===== config.mk =====
export PLATFORM = asap7
export DESIGN_NAME = i2c_target_regs
export DESIGN_NICKNAME = d
export VERILOG_FILES = /design/src/rtl/i2c_pkg.sv /design/src/rtl/i2c_bus_sync.sv /design/src/rtl/i2c_target_regs.sv
export SDC_FILE = /design/constraint.sdc
export NUM_CORES = 1
export LEC_CHECK = 0
export ABC_AREA = 0
export ABC_CLOCK_PERIOD_IN_PS = 390
export BUFFER_PORTS_ARGS = -buffer_cell BUFx4_ASAP7_75t_R
export CAP_MARGIN = 20
export CELL_PAD_IN_SITES_DETAIL_PLACEMENT = 1
export CELL_PAD_IN_SITES_GLOBAL_PLACEMENT = 1
export CORE_UTILIZATION = 30
export CORNER = BC
export DETAILED_ROUTE_END_ITERATION = 7
export PLACE_DENSITY_LB_ADDON = 0.1
export SKIP_CTS_REPAIR_TIMING = 1
export SLEW_MARGIN = 15
export SYNTH_ARGS = -nofsm -noshare
export SYNTH_HDL_FRONTEND = slang
export SYNTH_SLANG_ARGS = --single-unit
export TNS_END_PERCENT = 100

===== constraint.sdc =====
# times in ps, capacitances in fF
create_clock -name clk -period 390 [get_ports clk]
set_input_delay 19.5 -clock clk [delete_from_list [all_inputs] [get_ports clk]]
set_output_delay 19.5 -clock clk [all_outputs]
set_load 1 [all_outputs]

===== src/rtl/i2c_pkg.sv =====
// i2c_pkg: FSM states, START/STOP SDA edge encodings and byte framing constants
// shared by the I2C master and target blocks.
package i2c_pkg;

    typedef enum logic [3:0] {
        IDLE      = 4'd0,
        ADDR      = 4'd1,
        ADDR_ACK  = 4'd2,
        PTR       = 4'd3,
        PTR_ACK   = 4'd4,
        WDATA     = 4'd5,
        WDATA_ACK = 4'd6,
        RDATA     = 4'd7,
        RMACK     = 4'd8,
        IGNORE    = 4'd9
    } i2c_state_t;

    // {previous, current} synchronized SDA while SCL is held high
    localparam logic [1:0] START_SDA = 2'b10;
    localparam logic [1:0] STOP_SDA  = 2'b01;

    localparam int         BYTE_BITS = 8;
    localparam logic [2:0] LAST_BIT  = 3'(BYTE_BITS - 1);

endpackage


===== src/rtl/i2c_bus_sync.sv =====
// i2c_bus_sync: 2-FF synchronizers plus a delay stage on SCL/SDA, producing
// SCL edge pulses and START/STOP detection.
module i2c_bus_sync
    import i2c_pkg::*;
(
    input  logic clk,
    input  logic reset,
    input  logic scl_in,
    input  logic sda_in,
    output logic sda,
    output logic scl_rise,
    output logic scl_fall,
    output logic start_det,
    output logic stop_det
);

    // [0],[1] synchronizer stages, [2] edge-detect delay; reset to an idle bus
    logic [2:0] scl_q;
    logic [2:0] sda_q;
    logic       scl_high;

    always_ff @(posedge clk or posedge reset) begin
        if (reset) begin
            scl_q <= '1;
            sda_q <= '1;
        end else begin
            scl_q <= {scl_q[1:0], scl_in};
            sda_q <= {sda_q[1:0], sda_in};
        end
    end

    assign sda       = sda_q[1];
    assign scl_high  = scl_q[1] & scl_q[2];
    assign scl_rise  = scl_q[1] & ~scl_q[2];
    assign scl_fall  = ~scl_q[1] & scl_q[2];
    assign start_det = scl_high && sda_q[2:1] == START_SDA;
    assign stop_det  = scl_high && sda_q[2:1] == STOP_SDA;

endmodule


===== src/rtl/i2c_target_regs.sv =====
// i2c_target_regs: I2C target exposing a byte-wide register bank with an
// auto-incrementing pointer and a system-side write strobe mirror.
module i2c_target_regs
    import i2c_pkg::*;
#(
    parameter logic [6:0] TARGET_ADDR = 7'h42,
    parameter int         NUM_REGS    = 8,
    parameter int         PTR_W       = $clog2(NUM_REGS)
) (
    input  logic             clk,
    input  logic             reset,
    input  logic             scl_in,
    input  logic             sda_in,
    output logic             sda_drive_low,
    input  logic [PTR_W-1:0] rd_idx,
    output logic [7:0]       rd_data,
    output logic             wr_strobe,
    output logic [PTR_W-1:0] wr_idx,
    output logic [7:0]       wr_data,
    output logic             busy
);

    logic             sda, scl_rise, scl_fall, start_det, stop_det;
    i2c_state_t       state;
    logic [2:0]       bit_cnt;
    logic [7:0]       shreg;
    logic             rw;
    logic [PTR_W-1:0] ptr;
    logic [PTR_W-1:0] ptr_inc;
    logic [7:0]       regs [NUM_REGS];
    logic [7:0]       rx_byte;
    logic             last;
    logic             load_rd;

    i2c_bus_sync u_sync (
        .clk       (clk),
        .reset     (reset),
        .scl_in    (scl_in),
        .sda_in    (sda_in),
        .sda       (sda),
        .scl_rise  (scl_rise),
        .scl_fall  (scl_fall),
        .start_det (start_det),
        .stop_det  (stop_det)
    );

    assign rd_data = regs[rd_idx];
    assign rx_byte = {shreg[6:0], sda};
    assign last    = bit_cnt == LAST_BIT;
    assign ptr_inc = ptr + PTR_W'(1);
    // Read bytes start on an SCL fall: end of the address ACK, or after a master ACK
    assign load_rd = (state == ADDR_ACK && sda_drive_low && rw) || (state == RMACK && bit_cnt == 3'd1);

    always_ff @(posedge clk or posedge reset) begin
        if (reset) begin
            state         <= IDLE;
            bit_cnt       <= '0;
            shreg         <= '0;
            rw            <= 1'b0;
            ptr           <= '0;
            sda_drive_low <= 1'b0;
            wr_strobe     <= 1'b0;
            wr_idx        <= '0;
            wr_data       <= '0;
            busy          <= 1'b0;
            for (int i = 0; i < NUM_REGS; i++) regs[i] <= '0;
        end else begin
            wr_strobe <= 1'b0;
            if (stop_det) begin
                state         <= IDLE;
                sda_drive_low <= 1'b0;
                busy          <= 1'b0;
            end else if (start_det) begin
                state         <= ADDR;
                bit_cnt       <= '0;
                sda_drive_low <= 1'b0;
            end else if (scl_rise) begin
                if (state inside {ADDR, PTR, WDATA, RDATA}) bit_cnt <= bit_cnt + 3'd1;
                if (state inside {ADDR, PTR, WDATA}) shreg <= rx_byte;
                case (state)
                    ADDR: if (last) begin
                        state <= rx_byte[7:1] == TARGET_ADDR ? ADDR_ACK : IGNORE;
                        busy  <= rx_byte[7:1] == TARGET_ADDR;
                        rw    <= rx_byte[0];
                    end
                    PTR: if (last) begin
                        ptr   <= rx_byte[PTR_W-1:0];
                        state <= PTR_ACK;
                    end
                    WDATA: if (last) begin
                        regs[ptr] <= rx_byte;
                        wr_strobe <= 1'b1;
                        wr_idx    <= ptr;
                        wr_data   <= rx_byte;
                        ptr       <= ptr_inc;
                        state     <= WDATA_ACK;
                    end
                    RMACK: if (sda) begin
                        state <= IGNORE;
                        busy  <= 1'b0;
                    end else begin
                        ptr     <= ptr_inc;
                        bit_cnt <= 3'd1;
                    end
                    default: ;
                endcase
            end else if (scl_fall) begin
                case (state)
                    // first fall starts the ACK slot, second fall ends it
                    ADDR_ACK, PTR_ACK, WDATA_ACK: begin
                        sda_drive_low <= !sda_drive_low;
                        if (sda_drive_low) state <= state == ADDR_ACK ? PTR : WDATA;
                    end
                    RDATA: begin
                        sda_drive_low <= bit_cnt != 3'd0 && !shreg[LAST_BIT - bit_cnt];
                        if (bit_cnt == 3'd0) state <= RMACK;
                    end
                    default: ;
                endcase
                if (load_rd) begin
                    state         <= RDATA;
                    shreg         <= regs[ptr];
                    sda_drive_low <= !regs[ptr][7];
                    bit_cnt       <= '0;
                end
            end
        end
    end

endmodule


; ---- After elaboration in Yosys (flattened, before gate mapping)
; Cells that the tools add are included.
[totals]
register_bits = 103
in_bits = 7
out_inout_bits = 22
wordCells = 157
[op_classes]
n_addsub = 3
n_lt_le_gt_ge = 4
eq_ne = 28
n_mux = 58
bitwise = 9
reduce_logical = 35
[op_table]
columns = cell, count
row1 = $mux 8, 9
row2 = $bwmux 64, 1
row3 = $bmux 8 s3, 2
row4 = $mux 4, 12
row5 = $mux 3, 11
row6 = $demux 8 s3, 1
row7 = $reduce_bool 3->1, 7
row8 = $reduce_and 5->1, 4
row9 = $eq 4x3->1 const B, 4
row10 = $mux 1, 16
row11 = $pmux 4 s4, 1
row12 = $ne 5x5->1 const B, 3
row13 = $pmux 3 s3, 1
row14 = $reduce_and 9->1, 1
row15 = $eq 4x2->1 const B, 2
row16 = $ge 4x4->1 const B, 2
row17 = $not 3->4, 2
row18 = $pmux 4 s2, 1
row19 = $reduce_bool 4->1, 2
row20 = $eq 7x7->1 const B, 1
row21 = $logic_and 1x1->1, 7
row22 = $ne 7x1->1 const B, 1
row23 = $reduce_and 7->1, 1
row24 = $add 3x1->3 const B, 2
row25 = 29 further kinds, 43

; ---- Logic depth before layout (Yosys ltp)
[depth]
depth_word = 11
depth_mapped = 10

; ---- By module
; A second synthesis with hierarchy kept.
[unflattened]
cells_unflattened = 707
area_unflattened_um2 = 94.566
[modules_own_cells]
columns = module, instances, cells_per_inst, area_each_um2
row1 = i2c_target_regs, 1, 689, 91.490
row2 = i2c_bus_sync, 1, 18, 3.076

; ---- Least setup slack after synthesis
; Ideal clock, no wire load.
[synth_path]
kind = register -> register
from = register state[3]
to = register regs[31] in the netlist's numbering
t_arrival_ps = 223.2
slack_ps = 152.2
stages_incl_launch_ff = 10
n_path_buf = 3
synth_period_minus_slack_ps = 237.8
cell_sequence = DFFASRHQNx1 BUFx6f INVx3 OR4x2 OR3x1 BUFx6f OR4x2 BUFx6f NAND2x1 OA21x2
[synth_via]
elab_chain_len = 2
[synth_lines]
columns = item, line_no
row1 = "start, declared", i2c_target_regs.sv:24  ; i2c_state_t state;
row2 = "start signal, assigned", i2c_target_regs.sv:82  ; state <= rx_byte[7:1] == TARGET_ADDR ? ADDR_ACK : IGNORE;
row3 = "start signal, assigned", i2c_target_regs.sv:112  ; if (sda_drive_low) state <= state == ADDR_ACK ? PTR : WDATA;
row4 = $eq 4x3->1, i2c_target_regs.sv:80  ; case (state)
row5 = $reduce_and 5->1 (no source line), n/a
row6 = "end signal, assigned by index", i2c_target_regs.sv:91  ; regs[ptr] <= rx_byte;
row7 = "end, declared", i2c_target_regs.sv:30  ; logic [7:0] regs [NUM_REGS];
; Every way passes these cells.
; A chain may end at the register's enable or synchronous reset.

; ---- Final worst setup path
[layout_path]
from = register state[3]
to = register regs[11] in the netlist's numbering
; The elaborated chain is that of the path after synthesis.

==> results by group <==
Timing
  – Slew @ Worst Pin: 237.6 ps
  – Achievable Freq: around 3300 MHz
  – Slew headroom: around a quarter
  – Final setup fails: 0
  – Final WS setup: 88.70 ps
  – Final min period: 301.3 ps
  – Clock Skew: 5.510 ps
  – Slew Viols, Final: 0
  – Post-route clock period utilization: between 70% and 80%
  – Unrepaired setup endpoints after global routing: false
  – Final Hold Violating Endpoints: 0
  – Setup TNS: 0 ps

Worst setup path
  – Worst Setup Path Type: reg2reg
  – Critical-path maximum fanout: 15
  – CP peak stage delay: 72 ps
  – Worst setup EP type: flop
  – Startpoint Class: flop
  – Worst path required time: ~430 ps
  – Cells on worst reg2reg path: 6
  – Slowest-stage cell, CP: DFFASRHQNx1
  – Critical-path cell list: INVx3, OR4x2, OR3x1, OR4x1, AND2x2, AOI21x1
  – CP arrival: 340 ps

Synthesis
  – Asr flop ratio synth: between 90% and 100%
  – Cell Area, Synth: 94.48 µm²
  – Fraction of the yosys area taken by sequential cells: 41.33%
  – Most common flop cell mapped by yosys: DFFASRHQNx1
  – Cells after Synth: 699
  – Synth Register Bits: 103
  – Synth Area per Inst: 0.1352 µm²
  – Yosys cell types: 37
  – Yosys warns: 1

Run
  – Max Cap Viol: 0

Routing
  – Initial DRC count: roughly 220
  – DR WL/cell: 2.706 µm
  – Via count: between 6k and 7k
  – DRT Pass-1 Iters: 3
  – DR vias/cell: between 7 and 8
  – Post-route ant nets: 0
  – Drt drc: 0
  – Routed wire length: 2.517 mm

Floorplan
  – # rows: 65
  – Core Region: 310.8 µm²
  – Die Width: slightly below 20 µm
  – Die Y-Extent: 19.75 µm
  – Initial Util: 30.39%
  – IO Pins: 29
  – Die Footprint: 389.9 µm²

Power
  – Total Power: approximately 1.4 mW
  – Sequential Power Share: 34.7%
  – Switching share of total power: 44.79%
  – Leakage: 52.72 nW
  – Combinational Power Share: 47.8%
  – Internal power: 0.7475 mW
  – PwrDens: 13030 nW/µm²
  – Worst vdd ir: roughly 2300 µV
  – NetSw: 0.6065 mW
  – Clk pwr share: 17.5%

Clock network
  – Reg clk slew, reported paths: 25 ps
  – Clock Tree Buf Depth: 2
  – Worst-skew pair later-pin latency: between 50 and 60 ps
  – Root Buffer: BUFx4
  – CTS HTree Levels: 3
  – Cts bufs inserted: 9
  – Clk sinks: 103
  – TritonCTS clock tree: done

GRT
  – First-pass GRT wire length: between 3 and 4 mm
  – Total grt overflow: 0
  – Largest net degree at the start of global routing: 61
  – Vias in the first global route: ~6.2k
  – Gr usage total: slightly below 8%

Placed design
  – Cell count after placement: 908
  – Dpl hpwl: 1.718 mm
  – IO buf count: 28
  – Pre-CTS setup slack: 96.11 ps
  – Gpl congestion: 0.5598

Final layout
  – Antenna Cells: 0
  – Layout Utilization: between 30 and 40%
  – Final Non-Filler Cells: 930
  – Layout cell share with drive strength beyond 1: 31.37%
  – Nets: 802
  – Reg area: 39.05 µm²
  – Fill cells: roughly 1.8k
  – Commonest non-fill, non-tap cell in the layout: NAND2x1
  – Area Overhead vs Synth: 9.954%
  – Most frequent cells in the layout: NAND2x1 (114), DFFASRHQNx1 (103), TIEHIx1 (103)
  – Multi-input logic area: approximately 47 µm²

Run status
  – Status: finished clean

Min path
  – Hold depth: 4
  – Hold Path Class: in2reg
## synthesized netlist by cell type, types with 6 or more instances
library cell / count / area [µm²]
AOI22x1: 10 / 1.458
AO221x1: 8 / 1.166
AOI21x1: 13 / 1.516
BUFx2: 42 / 3.062
OA211x2: 37 / 4.316
AND3x1: 17 / 1.487
OR3x1: 23 / 2.012
AND2x2: 33 / 2.887
OR2x2: 10 / 0.8748
BUFx3: 7 / 0.6124
AO21x1: 40 / 3.499
OAI21x1: 13 / 1.516
OA222x2: 12 / 2.100
OR4x1: 10 / 1.021
BUFx6f: 6 / 0.8748
INVx1: 70 / 3.062
OA21x2: 92 / 9.390
NAND2x1: 114 / 9.973
DFFASRHQNx1: 103 / 39.05
NOR2x1: 10 / 0.8748
## path summary, 6_finish.rpt
path                                      start              end  slack [ps]
worst max-delay path                   state[3]         regs[11]          89
worst min-delay path                     sda_in  u_sync.sda_q[0]           5
worst max register to register         state[3]         regs[11]          89
worst min register to register  u_sync.scl_q[0]  u_sync.scl_q[1]          32
max in group asynchronous                 reset         shreg[6]         284
min in group asynchronous                 reset         regs[25]          19
## area by class of cell
cell class	instances	share of cell area (%)
multi-input combinational	463	45.05
tap	130	3.649
inverter	73	3.172
tie	103	4.337
sequential	103	37.59
clock buffer	10	1.053
clock inverter	6	1.193
timing repair buffer	42	3.958
## kinds of logic (layout without fill, tap and decap cells)
kind of cell / count (synthesis) / after routing / synth area share (%)
buffers and inverters: 132 / 131 / 9.090
xor gates and xnor gates: 2 / 2 / 0.3549
other: 1 / 103 / 0.04630
AOI/OAI and AO/OA: 232 / 232 / 27.47
and+or+nand+nor: 228 / 228 / 21.57
DFF: 103 / 103 / 41.33
adders and majority gates: 1 / 1 / 0.1389
## power groups by stage
stage | clock [mW] | sequential, mW | combinational, mW
floorplan | 0 | 0.403 | 0.623
global placement | 0 | 0.478 | 0.647
detailed placement | 0 | 0.480 | 0.648
CTS | 0.244 | 0.471 | 0.650
global route | 0.255 | 0.478 | 0.679
finish | 0.236 | 0.470 | 0.648
## flip-flops by register name, summed over array words and instances (netlist names)
register and count:
u_sync.sda_q 3, wr_idx 3, bit_cnt 3, regs 64, state 4, wr_data 8
busy 1, u_sync.scl_q 3, wr_strobe 1, rw 1, sda_drive_low 1, shreg 8
ptr 3
## stage by stage
step	instance area, µm²	hold slack (ps)
floorplan	98.94	9.528
detailed placement	101.1	25.87
global placement	101.1	25.76
finish	103.9	5.288
CTS	103.4	-34.05
global route	103.9	1.148
## per-layer routing
metal,GRT usage [%],part of all wire [%],wire length [µm],vias up
M5,1.347,1.3,32,0
M7,0,0,0,-
M1,-,-,-,2481
M2,18.99,44,1109,4218
M6,0,0,0,0
M3,16.44,50,1269,255
M4,1.320,4.2,106,31
## worst max-delay path: cells and delay by family (launching register included)
kind / cells / cell delay (ps)
AO/OA/AOI/OAI: 1 / 9
AND/OR/NAND/NOR: 4 / 185
buffers and inverters: 1 / 16
flip-flops: 1 / 72
No activity file was read; power rests on OpenSTA's default activity.
